===== config.mk =====
export PLATFORM = ihp-sg13g2
export DESIGN_NAME = adxl362_spi_responder
export DESIGN_NICKNAME = d
export VERILOG_FILES = /design/src/rtl/adxl362_spi_responder_pkg.sv /design/src/rtl/adxl362_spi_responder_spi_input_sync.sv /design/src/rtl/adxl362_spi_responder.sv
export SDC_FILE = /design/constraint.sdc
export NUM_CORES = 1
export LEC_CHECK = 0
export ABC_AREA = 1
export BUFFER_PORTS_ARGS = -buffer_cell sg13g2_buf_2
export CAP_MARGIN = 30
export CORE_AREA = 30 30 206 209
export DETAILED_ROUTE_END_ITERATION = 12
export DIE_AREA = 0 0 236 239
export PLACE_DENSITY = 0.91
export SLEW_MARGIN = 20
export SYNTH_ARGS = -nofsm -noshare
export SYNTH_HDL_FRONTEND = slang
export SYNTH_SLANG_ARGS = --single-unit

===== constraint.sdc =====
create_clock -name CLK100MHZ -period 2.25 [get_ports CLK100MHZ]
set_clock_uncertainty 0.1 [all_clocks]
set_input_delay 0.45 -clock CLK100MHZ [delete_from_list [all_inputs] [get_ports CLK100MHZ]]
set_output_delay 0.45 -clock CLK100MHZ [all_outputs]
set_load 0.005 [all_outputs]

===== src/rtl/adxl362_spi_responder_pkg.sv =====
// adxl362_spi_responder_pkg: register map, opcodes, ID constants and FSM states shared by the responder.
package adxl362_spi_responder_pkg;
    typedef enum logic [2:0] {IDLE, CMD, ADDR, DATA, SKIP} state_t;
    localparam logic [7:0] CMD_WRITE      = 8'h0A;
    localparam logic [7:0] CMD_READ       = 8'h0B;
    localparam logic [7:0] SOFT_RESET_KEY = 8'h52;
    localparam logic [7:0] DEVID_AD_VAL   = 8'hAD;
    localparam logic [7:0] DEVID_MST_VAL  = 8'h1D;
    localparam logic [7:0] REVID_VAL      = 8'h01;
    localparam logic [7:0] STATUS_VAL     = 8'h41;
    localparam logic [7:0] A_DEVID_AD     = 8'h00;
    localparam logic [7:0] A_DEVID_MST    = 8'h01;
    localparam logic [7:0] A_PARTID       = 8'h02;
    localparam logic [7:0] A_REVID        = 8'h03;
    localparam logic [7:0] A_XDATA        = 8'h08;
    localparam logic [7:0] A_YDATA        = 8'h09;
    localparam logic [7:0] A_ZDATA        = 8'h0A;
    localparam logic [7:0] A_STATUS       = 8'h0B;
    localparam logic [7:0] A_XDATA_L      = 8'h0E;
    localparam logic [7:0] A_XDATA_H      = 8'h0F;
    localparam logic [7:0] A_YDATA_L      = 8'h10;
    localparam logic [7:0] A_YDATA_H      = 8'h11;
    localparam logic [7:0] A_ZDATA_L      = 8'h12;
    localparam logic [7:0] A_ZDATA_H      = 8'h13;
    localparam logic [7:0] A_SOFT_RESET   = 8'h1F;
    localparam logic [7:0] A_FILE_FIRST   = 8'h20;
    localparam logic [7:0] A_FILE_LAST    = 8'h2E;
    localparam logic [7:0] A_POWER_CTL    = 8'h2D;

    // Upper byte of a 12-bit sample: sign bit replicated above bits [11:8].
    function automatic logic [7:0] high_byte(input logic [11:0] s);
        return {{4{s[11]}}, s[11:8]};
    endfunction
endpackage


===== src/rtl/adxl362_spi_responder_spi_input_sync.sv =====
// spi_input_sync: synchronizes SCLK/CSN/MOSI into the clk domain and flags their edges.
// Ports: clk, rst_n (sync, active-low); sclk/csn/mosi raw pins;
//        sclk_rise/sclk_fall/csn_fall/csn_rise one-cycle edge strobes; mosi_bit synchronized MOSI.
module spi_input_sync #(
    parameter int SYNC_STAGES = 2
) (
    input  logic clk,
    input  logic rst_n,
    input  logic sclk,
    input  logic csn,
    input  logic mosi,
    output logic sclk_rise,
    output logic sclk_fall,
    output logic csn_fall,
    output logic csn_rise,
    output logic mosi_bit
);
    logic [SYNC_STAGES-1:0] sclk_sh, csn_sh, mosi_sh, fill;
    logic sclk_d, csn_d, armed;
    logic sclk_s, csn_s;

    assign sclk_s   = sclk_sh[SYNC_STAGES-1];
    assign csn_s    = csn_sh[SYNC_STAGES-1];
    assign mosi_bit = mosi_sh[SYNC_STAGES-1];

    // armed blocks a CSN fall until CSN has been seen high with the
    // pipeline refilled from the pin, so a reset taken mid-transaction
    // waits for a fresh select instead of decoding a partial frame.
    always_ff @(posedge clk) begin
        if (!rst_n) begin
            sclk_sh <= '0;
            csn_sh  <= '1;
            mosi_sh <= '0;
            fill    <= '0;
            sclk_d  <= 1'b0;
            csn_d   <= 1'b1;
            armed   <= 1'b0;
        end else begin
            sclk_sh <= (sclk_sh << 1) | SYNC_STAGES'(sclk);
            csn_sh  <= (csn_sh << 1) | SYNC_STAGES'(csn);
            mosi_sh <= (mosi_sh << 1) | SYNC_STAGES'(mosi);
            fill    <= (fill << 1) | SYNC_STAGES'(1'b1);
            sclk_d  <= sclk_s;
            csn_d   <= csn_s;
            armed   <= armed | (fill[SYNC_STAGES-1] & csn_s);
        end
    end

    assign sclk_rise = sclk_s & ~sclk_d;
    assign sclk_fall = ~sclk_s & sclk_d;
    assign csn_fall  = armed & csn_d & ~csn_s;
    assign csn_rise  = csn_s & ~csn_d;
endmodule


===== src/rtl/adxl362_spi_responder.sv =====
// adxl362_spi_responder: SPI mode-0 slave emulating the ADXL362 register interface.
// Ports: CLK100MHZ, rst_n (sync, active-low); ACL_SCLK/ACL_CSN/ACL_MOSI/ACL_MISO SPI pins;
//        x_in/y_in/z_in 12-bit samples with sample_valid strobe; busy transaction active;
//        power_ctl contents of register 0x2D.
// Build option: ADXL362_RESP_SNAPSHOT_EN freezes x/y/z at CSN fall for the whole transaction.
module adxl362_spi_responder
    import adxl362_spi_responder_pkg::*;
#(
    parameter int         SYNC_STAGES = 2,
    parameter logic [7:0] PART_ID     = 8'hF2
) (
    input  logic        CLK100MHZ,
    input  logic        rst_n,
    input  logic        ACL_SCLK,
    input  logic        ACL_CSN,
    input  logic        ACL_MOSI,
    output logic        ACL_MISO,
    input  logic [11:0] x_in,
    input  logic [11:0] y_in,
    input  logic [11:0] z_in,
    input  logic        sample_valid,
    output logic        busy,
    output logic [7:0]  power_ctl
);
    state_t      state, state_n;
    logic        sclk_rise, sclk_fall, csn_fall, csn_rise, mosi_bit;
    logic [2:0]  bit_cnt;
    logic [6:0]  rx;
    logic [7:0]  rx_byte, addr, rd_addr, rd_data, tx;
    logic [3:0]  rd_idx, wr_idx;
    logic        is_read, byte_done;
    logic [7:0]  wfile [0:14];
    logic [11:0] x_r, y_r, z_r, x_src, y_src, z_src;

    spi_input_sync #(.SYNC_STAGES(SYNC_STAGES)) u_sync (
        .clk       (CLK100MHZ),
        .rst_n     (rst_n),
        .sclk      (ACL_SCLK),
        .csn       (ACL_CSN),
        .mosi      (ACL_MOSI),
        .sclk_rise (sclk_rise),
        .sclk_fall (sclk_fall),
        .csn_fall  (csn_fall),
        .csn_rise  (csn_rise),
        .mosi_bit  (mosi_bit)
    );

`ifdef ADXL362_RESP_SNAPSHOT_EN
    logic [11:0] x_snap, y_snap, z_snap;
    always_ff @(posedge CLK100MHZ) begin
        if (!rst_n) {x_snap, y_snap, z_snap} <= '0;
        else if (csn_fall) {x_snap, y_snap, z_snap} <= {x_r, y_r, z_r};
    end
    assign {x_src, y_src, z_src} = {x_snap, y_snap, z_snap};
`else
    assign {x_src, y_src, z_src} = {x_r, y_r, z_r};
`endif

    assign rx_byte   = {rx, mosi_bit};
    assign byte_done = sclk_rise && bit_cnt == 3'd7 && (state == CMD || state == ADDR || state == DATA);
    assign busy      = state != IDLE;
    assign power_ctl = wfile[4'(A_POWER_CTL - A_FILE_FIRST)];
    // The byte to serve next: the freshly received address, or the auto-incremented one.
    assign rd_addr   = (state == ADDR) ? rx_byte : addr + 8'd1;
    assign rd_idx    = 4'(rd_addr - A_FILE_FIRST);
    assign wr_idx    = 4'(addr - A_FILE_FIRST);

    always_comb begin
        rd_data = 8'h00;
        case (rd_addr)
            A_DEVID_AD:  rd_data = DEVID_AD_VAL;
            A_DEVID_MST: rd_data = DEVID_MST_VAL;
            A_PARTID:    rd_data = PART_ID;
            A_REVID:     rd_data = REVID_VAL;
            A_XDATA:     rd_data = x_src[11:4];
            A_YDATA:     rd_data = y_src[11:4];
            A_ZDATA:     rd_data = z_src[11:4];
            A_STATUS:    rd_data = STATUS_VAL;
            A_XDATA_L:   rd_data = x_src[7:0];
            A_XDATA_H:   rd_data = high_byte(x_src);
            A_YDATA_L:   rd_data = y_src[7:0];
            A_YDATA_H:   rd_data = high_byte(y_src);
            A_ZDATA_L:   rd_data = z_src[7:0];
            A_ZDATA_H:   rd_data = high_byte(z_src);
            default:     rd_data = (rd_addr >= A_FILE_FIRST && rd_addr <= A_FILE_LAST) ? wfile[rd_idx] : 8'h00;
        endcase
    end

    always_comb begin
        state_n = state;
        if (csn_rise) state_n = IDLE;
        else if (state == IDLE) state_n = csn_fall ? CMD : IDLE;
        else if (byte_done && state == CMD) state_n = (rx_byte == CMD_READ || rx_byte == CMD_WRITE) ? ADDR : SKIP;
        else if (byte_done && state == ADDR) state_n = DATA;
    end

    always_ff @(posedge CLK100MHZ) begin
        if (!rst_n) begin
            state    <= IDLE;
            bit_cnt  <= 3'd0;
            rx       <= 7'd0;
            addr     <= 8'h00;
            tx       <= 8'h00;
            is_read  <= 1'b0;
            ACL_MISO <= 1'b0;
            x_r      <= 12'h000;
            y_r      <= 12'h000;
            z_r      <= 12'h000;
            for (int i = 0; i < 15; i++) wfile[i] <= 8'h00;
        end else begin
            state <= state_n;
            if (sample_valid) {x_r, y_r, z_r} <= {x_in, y_in, z_in};
            if (csn_rise || state == IDLE) begin
                bit_cnt  <= 3'd0;
                ACL_MISO <= 1'b0;
            end else begin
                if (sclk_rise) begin
                    rx      <= rx_byte[6:0];
                    bit_cnt <= bit_cnt + 3'd1;
                end
                if (byte_done && state == CMD) is_read <= rx_byte == CMD_READ;
                // The next read byte is latched whole here, so a sample update
                // landing mid-byte cannot tear the bits being shifted out.
                if (byte_done && (state == ADDR || state == DATA)) begin
                    addr <= rd_addr;
                    if (is_read) tx <= rd_data;
                end
                if (byte_done && state == DATA && !is_read) begin
                    if (addr >= A_FILE_FIRST && addr <= A_FILE_LAST) wfile[wr_idx] <= rx_byte;
                    else if (addr == A_SOFT_RESET && rx_byte == SOFT_RESET_KEY)
                        for (int i = 0; i < 15; i++) wfile[i] <= 8'h00;
                end
                if (state != DATA || !is_read) ACL_MISO <= 1'b0;
                else if (sclk_fall) begin
                    ACL_MISO <= tx[7];
                    tx       <= {tx[6:0], 1'b0};
                end
            end
        end
    end
endmodule


; ---- After elaboration in Yosys (flattened, before gate mapping)
; Memory sizes are Yosys's and may differ from the RTL's.
; Cells that the tools add are included.
[totals]
reg_bits = 78
mem_bits_rw = 120
in_bits = 42
out_inout_bits = 10
n_memories = 1
[op_classes]
n_addsub = 4
n_lt_le_gt_ge = 4
eq_ne = 22
mux = 43
bitwise = 31
n_reduce_logical = 28
[memory_table]
columns = memory, words, word_bits, rd, rd_ports_with_merged_regs, write_ports, line
row1 = wfile, 15, 8, 2, 0, 15, adxl362_spi_responder.sv:32  ; logic [7:0] wfile [0:14];
[op_table]
columns = op, count
row1 = 8-bit 2-to-1 mux, 22
row2 = 8-bit one-hot mux with 14 select lines, 1
row3 = "8-bit by 4-bit equality test with 1-bit output, second input constant", 8
row4 = "8-bit by 5-bit equality test with 1-bit output, second input constant", 5
row5 = "8-bit by 2-bit equality test with 1-bit output, second input constant", 2
row6 = "8-bit by 6-bit greater-or-equal comparator with 1-bit output, second input constant", 2
row7 = "8-bit by 6-bit less-or-equal comparator with 1-bit output, second input constant", 2
row8 = 1-bit OR, 16
row9 = 1-bit 2-to-1 mux, 15
row10 = 3-bit 2-to-1 mux, 4
row11 = 1-bit logical AND, 10
row12 = "8-bit by 1-bit adder with 8-bit output, second input constant", 1
row13 = "8-bit by 1-bit equality test with 1-bit output, second input constant", 1
row14 = "8-bit by 7-bit equality test with 1-bit output, second input constant", 1
row15 = 8-bit logical NOT, 1
row16 = 8-bit OR reduction, 1
row17 = "4-bit by 1-bit subtractor with 4-bit output, second input constant", 2
row18 = 1-bit bitwise AND, 6
row19 = "3-bit by 2-bit equality test with 1-bit output, second input constant", 2
row20 = 1-bit logical OR, 6
row21 = 1-bit NOT, 6
row22 = 2-bit by 1-bit OR with 2-bit output, 3
row23 = 2-bit AND reduction, 3
row24 = 3-bit nonzero test, 2
row25 = other kinds (9), 10

; ---- Longest topological paths before layout
; Gate-level depths: netlist of the first run.
[logic_depth]
depth_word = 12
mapped_depth = 24
mapped_depth_nobuf = 23

; ---- By module
; A second synthesis of the first run with hierarchy kept.
[unflattened]
hier_cells = 1200
hier_area_um2 = 18133.0
[modules_own_cells]
columns = mod, instances, cells_each, area_each_um2, seq_area_each_um2
row1 = adxl362_spi_responder, 1, 1163, 17332.8, 9160.9
row2 = spi_input_sync, 1, 37, 800.2, 538.9

; ---- Worst setup path before layout of the first run
; Ideal clock, no wire load.
[synth_timing]
path_kind = input port to flip-flop
from = input port rst_n
to = memory wfile[0][0]
arrival_time_ns = 1.639
slack_ns = 0.385
stages = 10
n_path_buf = 3
cell_sequence = buf_1 -> nand2_1 -> nor2_1 -> nand4_1 -> o21ai_1 -> buf_1 -> buf_1 -> nor2_1 -> nand2_1 -> o21ai_1
[synth_rtl]
columns = item, line
row1 = from (decl), adxl362_spi_responder.sv:13  ; input logic rst_n,
row2 = to (decl), adxl362_spi_responder.sv:32

; ---- Worst setup path in the final report of the first run
[layout_timing]
from = register state[1]
to = register tx[5]
[layout_via]
elab_chain_cells = 10
elab_cells_between_ends = 38
classes_between = add/sub (1) / order compare (2) / eq/ne (17) / mux (7) / reduce/logical (10) / memory (1)
[layout_rtl]
columns = item, line
row1 = from (decl), adxl362_spi_responder.sv:25  ; state_t state, state_n;
row2 = from (signal assigned), adxl362_spi_responder.sv:111  ; state <= state_n;
row3 = 3-bit by 2-bit equality test with 1-bit output, "adxl362_spi_responder.sv:60, adxl362_spi_responder.sv:64, adxl362_spi_responder.sv:124"
row4 = 8-bit 2-to-1 mux, adxl362_spi_responder.sv:64  ; assign rd_addr = (state == ADDR) ? rx_byte : addr + 8'd1;
row5 = "4-bit by 1-bit subtractor with 4-bit output, or another cell as far along", adxl362_spi_responder.sv:65  ; assign rd_idx = 4'(rd_addr - A_FILE_FIRST);
row6 = memory read 15 x 8 bit / 1-bit logical AND (equally long branches), --
row7 = 8-bit 2-to-1 mux, adxl362_spi_responder.sv:85  ; default: rd_data = (rd_addr >= A_FILE_FIRST && rd_addr <= A_FILE_LAST) ? wfile[rd_idx] : 8'h00;
row8 = 8-bit one-hot mux with 14 select lines, adxl362_spi_responder.sv:70  ; case (rd_addr)
row9 = 8-bit 2-to-1 mux, adxl362_spi_responder.sv:126  ; if (is_read) tx <= rd_data;
row10 = 8-bit 2-to-1 mux, adxl362_spi_responder.sv:124  ; if (byte_done && (state == ADDR || state == DATA)) begin
row11 = 8-bit 2-to-1 mux, adxl362_spi_responder.sv:134  ; else if (sclk_fall) begin
row12 = 8-bit 2-to-1 mux, adxl362_spi_responder.sv:133  ; if (state != DATA || !is_read) ACL_MISO <= 1'b0;
row13 = to (signal assigned), adxl362_spi_responder.sv:126
row14 = to (signal assigned), adxl362_spi_responder.sv:136  ; tx <= {tx[6:0], 1'b0};
row15 = to (decl), adxl362_spi_responder.sv:29  ; logic [7:0] rx_byte, addr, rd_addr, rd_data, tx;
; Several ways; a longest one is shown, not always the timed one.
; A chain may end at the register's enable or synchronous reset.

==> impl_results.md, run 1 <==
* Via/cell ratio at 6.15
* Width of the chip at 236 um
* Cells after Synth at 1227
* Slew Viols, Final at 0
* Drt pass-1 iters at 5
* Layout cell share with drive strength beyond 1 at 11.9%
* Crit-path cells: inv_4 > nor3_2 > nand2_2 > nand2_2 > nor2_2 > buf_8 > buf_8 > buf_2 > a22oi_1 > nand2_1 > a22oi_1 > a21oi_2 > nor2_2 > nand4_1 > o21ai_1 > a21oi_1
* RD Place Congestion at 0.531
* Maximum vdd drop at 0.00729 V
* Critical-path cell with the highest stage delay: dfrbpq_2
* Final min period at 2.14 ns
* Crit path max fanout at 8
* Vias at 9788
* Max Cap Viol at 0
* Relative max-transition margin at 81.2%
* Min Hold Slack at 0.124 ns
* Post-synth top cells: 272 x nand2_1, 198 x dfrbpq_1, 189 x o21ai_1, 118 x inv_1, 116 x nor2_1
* Leak Pwr at 706 nW
* Final ANT Viol Nets at 0
* Initial antenna violation count at 0
* Root buffer cell: buf_8
* Hold-fix buffers, CTS at 0
* Kind of critical path: reg2reg
* Initial core utilization at 58.3%
* IO buf count at 51
* Die height at 239 um
* Period utilization at 95.1%
* Mean Syn Cell Area at 14.8 um2
* Hold Vio Cnt, Final at 0
* First-pass GRT wire length at 62.5 mm
* Placed Area at 20300 um2
* Core area at 31200 um2
* Slowest cell delay on critical path at 0.20 ns
* Warnings from Yosys at 2
* NumNets Final at 1629
* # rows at 47
* H-tree Lvls at 5
* Routed wire length at 41.6 mm
* Post-route cell area at 22200 um2
* Synth top area share at 53.3%
* Crit. End Element: register
* CTS tree: done
* Top-count cell post-synth: nand2_1
* Register area share after synthesis at 53.3%
* Pins over their fanout limit at 1
* Global Route Usage Sum at 9.52%
* Setup Viol. Count Final at 0
* # DRC at 0
* Largest net degree at the start of global routing at 17
* Wirelength per Cell at 26.1 um
* Worst Hold Class: in2reg
* CP arrival at 2.29 ns
* Max frequency at 0.467 GHz
* Clock sink count at 198
* Area delta synth->final at 21.8%
* Worst-Margin Slew at 0.471 ns
* Top FF cell, synth: dfrbpq_1
* WP data required at 2.40 ns
* Synthesized flop and latch total at 198
* Area contributors post-synth: dfrbpq_1 53%, nand2_1 11%, o21ai_1 9.4%
* CP Launch Type: register
* Yosys top cell by area: dfrbpq_1
* ANT cells at 0
* Remaining Overflow, GRT at 0
* Failing checks: fanout limit
* Mapped cell area at 18200 um2
* Initial DRC count at 883
* Synth cell types at 32
* CTS Buf Count at 49
* Clock Tree Buf Depth at 3
* # Taps at 0
* Post-DP HPWL at 30.9 mm
* Layout fillers at 1365
* IO Pins at 52
* Skew-Pair Late Insertion Delay at 0.39 ns
* Clock transition at path regs at 0.03 ns
* Pwr dens at 370 nW/um2
* Vias in the first global route at 9190
* Die ar. at 56400 um2
* Outcome: finished, violations left
==> cells by family after synthesis <==
| kind of cell | Yosys count | synth area share [%] |
|---|---|---|
| compound gates | 341 | 17.7 |
| xor+xnor | 2 | 0.159 |
| buf+inv | 172 | 6.50 |
| flops | 198 | 53.3 |
| other cells | 1 | 0.0399 |
| simple gates | 513 | 22.3 |
==> layout by cell type (no fill, tap or decap), types with 2 or more instances in the layout <==
| cell | synthesis | routed |
|---|---|---|
| a21o_1 | 3 | 3 |
| nor4_1 | 5 | 5 |
| nor3_2 | 3 | 4 |
| nor2_1 | 116 | 106 |
| o21ai_1 | 189 | 189 |
| dfrbpq_2 | 0 | 4 |
| buf_8 | 6 | 40 |
| xnor2_1 | 2 | 2 |
| dfrbpq_1 | 198 | 194 |
| a221oi_1 | 5 | 5 |
| inv_4 | 2 | 3 |
| tiehi | 1 | 198 |
| nand3_1 | 30 | 30 |
| nor3_1 | 19 | 18 |
| buf_16 | 0 | 16 |
| a21oi_2 | 4 | 5 |
| nor2_2 | 9 | 19 |
| nor2b_1 | 20 | 19 |
| nand2b_1 | 7 | 7 |
| buf_2 | 8 | 60 |
| a22oi_1 | 42 | 42 |
| buf_1 | 30 | 91 |
| buf_4 | 3 | 2 |
| nand2_2 | 20 | 30 |
| and3_1 | 2 | 2 |
| inv_2 | 4 | 4 |
| nand2_1 | 272 | 262 |
| a21oi_1 | 98 | 97 |
| inv_1 | 118 | 123 |
| nand4_1 | 7 | 7 |
==> state kept, by name, summed over array words and instances, names as in the netlist, 3 cells and up <==
signal	cells
y_r	12
x_r	12
tx	8
state	3
bit_cnt	3
addr	8
wfile	120
rx	7
z_r	12
==> critical path, delay by kind of cell, from the launching register on <==
kind	cells	cell delay, ns
DFF	1	0.20
AOI/OAI and AO/OA	5	0.62
and+or+nand+nor	7	0.79
buffers and inverters	4	0.31
==> power by group <==
part	total (mW)	internal, mW	switching (mW)
logic	0.188	0.0481	0.140
registers	4.84	4.82	0.0232
clock network	3.19	2.12	1.07
==> area by class of cell <==
type | instances | area [um2] | share of cell area (%)
Clock buffer | 49 | 1500 | 6.78
Clock inverter | 6 | 32.7 | 0.147
Inverter | 124 | 699 | 3.15
Multi-Input combinational cell | 856 | 7410 | 33.4
Sequential cell | 198 | 9710 | 43.7
Tie cell | 198 | 1440 | 6.48
Timing Repair Buffer | 160 | 1400 | 6.30
==> worst paths after layout <==
path / depth (start not counted) / startpoint / endpoint / slack [ns]
worst max-delay path: 16 / state[1] / tx[5] / 0.11
worst min register to register: 2 / u_sync.fill[0] / u_sync.fill[1] / 0.16
worst max register to register: 16 / state[1] / tx[5] / 0.11
worst min-delay path: 3 / ACL_MOSI / u_sync.mosi_sh[0] / 0.12
==> metal layers <==
| metal | part of all wire (%) | vias up | wire [um] | track usage, % |
|---|---|---|---|---|
| Metal2 | 50 | 4439 | 20700 | 24.2 |
| Metal4 | 9.1 | 18 | 3800 | 0.732 |
| Metal5 | 0.17 | - | 70 | 0 |
| Metal3 | 41 | 585 | 17100 | 14.2 |
| Metal1 | - | 4746 | - | - |
==> repair_timing <==
action | in CTS | in global routing
setup buffers | 1 | 30
pin swaps | 1 | 23
endpoints found under the setup margin | 3 | 40
resized for setup | 3 | 35
hold endpoints to repair | 0 | 0
gates cloned | 0 | 0
==> stage by stage <==
stage	instances	TNS [ns]	power [mW]	setup WS, ns	util (%)
finish	1591	0	8.22	0.110	71.1
floorplan	1424	0	4.98	0.385	-
global placement	1505	0	5.05	0.0569	64.9
CTS	1561	-0.00198	8.21	-0.00198	69.9
global route	1591	-0.0968	8.41	-0.0370	71.1
detailed placement	1505	-0.0597	5.05	-0.0360	64.9
(Power assumes the default switching activity.)
==> run 2, diff against run 1 <==
Settings changed: PLACE_DENSITY 0.91 to 0.8, SKIP_LAST_GASP from default to 1.
==> impl_results.md, run 2 (synthesis results as in run 1) <==
* WP buf/inv at 4
* NumNets Final at 1617
* Pwr dens at 373 nW/um2
* # Taps at 0
* Vias in the first global route at 9085
* Crit path max fanout at 8
* Max frequency at 0.460 GHz
* Worst R2R Path Depth at 18
* Worst Hold Class: in2reg
* Kind of critical path: reg2reg
* Hold path depth at 3
* Initial core utilization at 58.3%
* Initial DRC count at 509
* Sw Share at 15.0%
* Root buffer cell: buf_8
* Most Frequent Cell on Critical Path: nand2_1
* CTS Buf Count at 49
* Initial antenna violation count at 0
* Largest Register: wfile
* Int Power at 6.98 mW
* Via/cell ratio at 5.78
* Area delta synth->final at 21.1%
* WP data required at 2.40 ns
* # rows at 47
* Critical path depth at 18
* Final Non-Filler Cells at 1579
* Drt pass-1 iters at 4
* IO Pins at 52
* Crit. End Element: register
* Relative max-transition margin at 84.3%
* Failing checks: fanout limit
* Remaining Overflow, GRT at 0
* Width of the chip at 236 um
* Die ar. at 56400 um2
* Crit-path cells: inv_2 > nor3_2 > nand2_1 > nand2_1 > buf_1 > nor2_2 > buf_8 > buf_8 > a22oi_1 > a21oi_1 > nor3_2 > a21oi_2 > nor3_1 > nand2_1 > nor2_1 > nand2_1 > nand2_1 > a21oi_1
* Max reg flops at 120
* # DRC at 0
* Share of total power in combinational logic at 2.2%
* Skew-Pair Late Insertion Delay at 0.37 ns
* Clock sink count at 198
* Sequential fraction of design power at 58.9%
* RD Place Congestion at 0.512
* Min Hold Slack at 0.122 ns
* First-pass GRT wire length at 60.3 mm
* Layout cell share with drive strength beyond 1 at 11.1%
* IO buf count at 51
* Post-DP HPWL at 30.5 mm
* Dpl ws at 0.0467 ns
* Final Power at 8.22 mW
* DP Cell Count at 1511
* Commonest non-fill, non-tap cell in the layout: nand2_1
* Final TNS setup at 0 ns
* Final ANT Viol Nets at 0
* Hold Vio Cnt, Final at 0
* Clock Tree Buf Depth at 3
* Pins over their fanout limit at 1
* RSZ-0062 raised after global routing: yes
* Setup Viol. Count Final at 0
* Maximum vdd drop at 0.00662 V
* Slowest cell delay on critical path at 0.19 ns
* Kind of cell adding the most delay to the critical path: simple AND/OR/NAND/NOR gates
* Global Route Usage Sum at 9.19%
* Clock transition at path regs at 0.03 ns
* Routed wire length at 39.5 mm
* CP arrival at 2.33 ns
* Sw power at 1.23 mW
* Vias at 9126
* Outcome: finished, violations left
* Leak Pwr at 682 nW
* Slew Viols, Final at 0
* Die height at 239 um
* Core area at 31200 um2
* H-tree Lvls at 5
* Largest net degree at the start of global routing at 17
* Final min period at 2.17 ns
* Wirelength per Cell at 25.0 um
* Critical-path cell with the highest stage delay: dfrbpq_1
* Max Cap Viol at 0
* Commonest cells after routing, fill and taps aside: 269 x nand2_1, 198 x tiehi, 197 x dfrbpq_1
* Worst-Margin Slew at 0.394 ns
* Setup ws final at 0.0776 ns
* Period utilization at 96.6%
* CP Launch Type: register
* Clock power frac at 38.9%
* CTS tree: done
* ANT cells at 0
==> run 2: cell types whose count changed in the layout (fill, tap and decap cells not counted), moves of 2 or more <==
cell / delta
buf_8: -3
buf_4: +4
buf_1: -11
nand2_2: -7
inv_2: +2
nor2_2: -8
nor2_1: +8
dfrbpq_1: +3
dfrbpq_2: -3
nand2_1: +7
buf_2: -2
nor4_2: +2
nor4_1: -2
==> run 2: cell type report <==
class	instances	area, um2
Inverter	124	697
Timing Repair Buffer	148	1290
Clock buffer	49	1500
Multi-Input combinational cell	856	7390
Sequential cell	198	9700
Tie cell	198	1440
Clock inverter	6	32.7
Fill cell	1537	9160
==> run 2: worst min-delay path, cell delays in order <==
cell and delay [ns]:
buf_2 0.06, nand2_1 0.03, inv_1 0.03
==> run 2: power by group through the flow <==
stage / registers (mW) / clock network, mW / logic, mW
after global routing: 4.84 / 3.35 / 0.206
after detailed placement: 4.88 / 0 / 0.171
after global placement: 4.88 / 0 / 0.168
after CTS: 4.84 / 3.21 / 0.172
after floorplan: 4.87 / 0 / 0.113
final: 4.84 / 3.20 / 0.180
==> run 2: routing by layer <==
layer   GRT usage (%)  wire length [um]  vias up  share of wire, %
Metal3           15.2             18000      297                45
Metal5              0                17        -             0.043
Metal2           22.1             19900     4111                50
Metal4          0.137              1690        4               4.3
Metal1              -                 -     4714                 -
==> run 2: worst paths after layout <==
path	from	to	slack (ns)
hold reg to reg	u_sync.fill[0]	u_sync.fill[1]	0.15
setup / recovery	state[1]	tx[2]	0.08
setup reg to reg	state[1]	tx[2]	0.08
hold / removal	ACL_SCLK	u_sync.sclk_sh[0]	0.12
==> run 2: repair_timing <==
item	in CTS	in global routing
setup buffers	0	13
hold buffers	0	0
resized for setup	0	21
setup endpoints to repair	0	91
==> run 2: metrics by stage <==
step	util (%)	area, um2
4_1_cts	70.0	21800
2_1_floorplan	-	19600
3_3_place_gp	65.1	20300
3_5_place_dp	65.1	20300
6_report	70.6	22100
5_1_grt	70.6	22100
==> run 3, diff against run 2 <==
Settings changed: PLACE_DENSITY 0.8 to 0.79.
==> impl_results.md, run 3 (synthesis results as in run 1) <==
* Root buffer cell: buf_8
* CTS tree: done
* Largest Register: wfile
* NumNets Final at 1611
* Layout cell share with drive strength beyond 1 at 11.1%
* Final Non-Filler Cells at 1573
* Drt pass-1 iters at 4
* Crit path max fanout at 7
* Hold-fix buffers, CTS at 0
* Relative max-transition margin at 84.4%
* Initial antenna violation count at 0
* Maximum vdd drop at 0.0117 V
* Routed wire length at 40.1 mm
* WP data required at 2.40 ns
* DP Cell Count at 1503
* Slew Viols, Final at 0
* CTS Buf Count at 49
* Width of the chip at 236 um
* IO buf count at 51
* Reg2reg setup slack at 0.09 ns
* Period utilization at 95.9%
* RSZ-0062 raised after global routing: yes
* Kind of critical path: reg2reg
* Post-route cell area at 21900 um2
* First-pass GRT wire length at 60.6 mm
* Global Route Usage Sum at 9.21%
* Leak Pwr at 690 nW
* Core area at 31200 um2
* # DRC at 0
* Worst-Margin Slew at 0.391 ns
* Die ar. at 56400 um2
* Vias in the first global route at 8982
* Worst Hold Class: in2reg
* Min Hold Slack at 0.124 ns
* Commonest cells after routing, fill and taps aside: 267 x nand2_1, 198 x tiehi, 196 x dfrbpq_1
* Die height at 239 um
* Max Cap Viol at 0
* Setup Viol. Count Final at 0
* Clock Tree Buf Depth at 3
* Clock sink count at 198
* Placed Area at 20200 um2
* Failing checks: fanout limit
* Pwr dens at 375 nW/um2
* Max reg flops at 120
* Wirelength per Cell at 25.5 um
* Initial core utilization at 58.3%
* Vias at 9329
* Clock transition at path regs at 0.03 ns
* Pins over their fanout limit at 1
* Hold Vio Cnt, Final at 0
* # Taps at 0
* Final Power at 8.23 mW
* CP Launch Type: register
* Crit. End Element: register
* # rows at 47
* Via/cell ratio at 5.93
* Skew-Pair Late Insertion Delay at 0.38 ns
* Final min period at 2.16 ns
* Post-DP HPWL at 31.0 mm
* RD Place Congestion at 0.525
* Outcome: finished, violations left
* Final TNS setup at 0 ns
* Max frequency at 0.464 GHz
* Area delta synth->final at 20.4%
* Largest net degree at the start of global routing at 17
* CP arrival at 2.31 ns
* Final ANT Viol Nets at 0
* H-tree Lvls at 5
* Remaining Overflow, GRT at 0
* ANT cells at 0
* Initial DRC count at 691
* IO Pins at 52
* Commonest non-fill, non-tap cell in the layout: nand2_1
-- run 3: timing repair --
item / CTS / global route
setup buffers: 0 / 16
pin swaps: 0 / 8
resized for setup: 1 / 19
setup endpoints to repair: 1 / 8
-- run 3: final timing paths --
check	startpoint	end	cells after the start
setup / recovery	state[1]	tx[7]	22
setup reg to reg	state[1]	tx[7]	22
hold reg to reg	u_sync.sclk_sh[0]	u_sync.sclk_sh[1]	2
hold / removal	ACL_MOSI	u_sync.mosi_sh[0]	3
-- run 3: worst max-delay path, stage by stage, from the launching register on --
cell and delay (ns):
dfrbpq_1 0.18, inv_1 0.10, nor2_2 0.10, nand2_2 0.12, nand2_1 0.08, nand2_2 0.13
nor2_2 0.22, buf_2 0.17, nand2_1 0.08, o21ai_1 0.07, nor2_1 0.06, nor2_1 0.08
nor2_1 0.06, nand2_1 0.04, nand2_1 0.06, nor2b_1 0.08, nand2_1 0.04, nor2_1 0.04
nand2_1 0.03, nand2_1 0.05, nand2_1 0.05, nand2_2 0.04, a21oi_1 0.06
-- run 3: area by class of cell --
class | count | area (um2)
inverters | 124 | 695
repair buffers | 142 | 1180
multi-input cells | 856 | 7370
flip-flops and latches | 198 | 9700
clock inverters | 6 | 32.7
tie cells | 198 | 1440
clock buffers | 49 | 1500
fillers | 1526 | 9290
-- run 3: layer usage --
layer	global-route usage, %	vias to the layer above	routed length (um)
Metal5	0.0248	-	123
Metal4	0.480	15	2430
Metal3	15.0	385	17800
Metal2	22.0	4222	19800
Metal1	-	4707	-
-- run 3: through the flow --
| step | util, % | setup WS, ns |
|---|---|---|
| detailed placement | 64.7 | 0.00443 |
| global placement | 64.7 | 0.0945 |
| CTS | 69.6 | 0.0193 |
| floorplan | - | 0.385 |
| global route | 70.2 | -0.0484 |
| finish | 70.2 | 0.0930 |
-- run 3: where the power goes --
part / internal (mW) / total (mW) / switching [mW]
registers: 4.82 / 4.84 / 0.0241
logic: 0.0469 / 0.182 / 0.135
clock network: 2.12 / 3.21 / 1.09
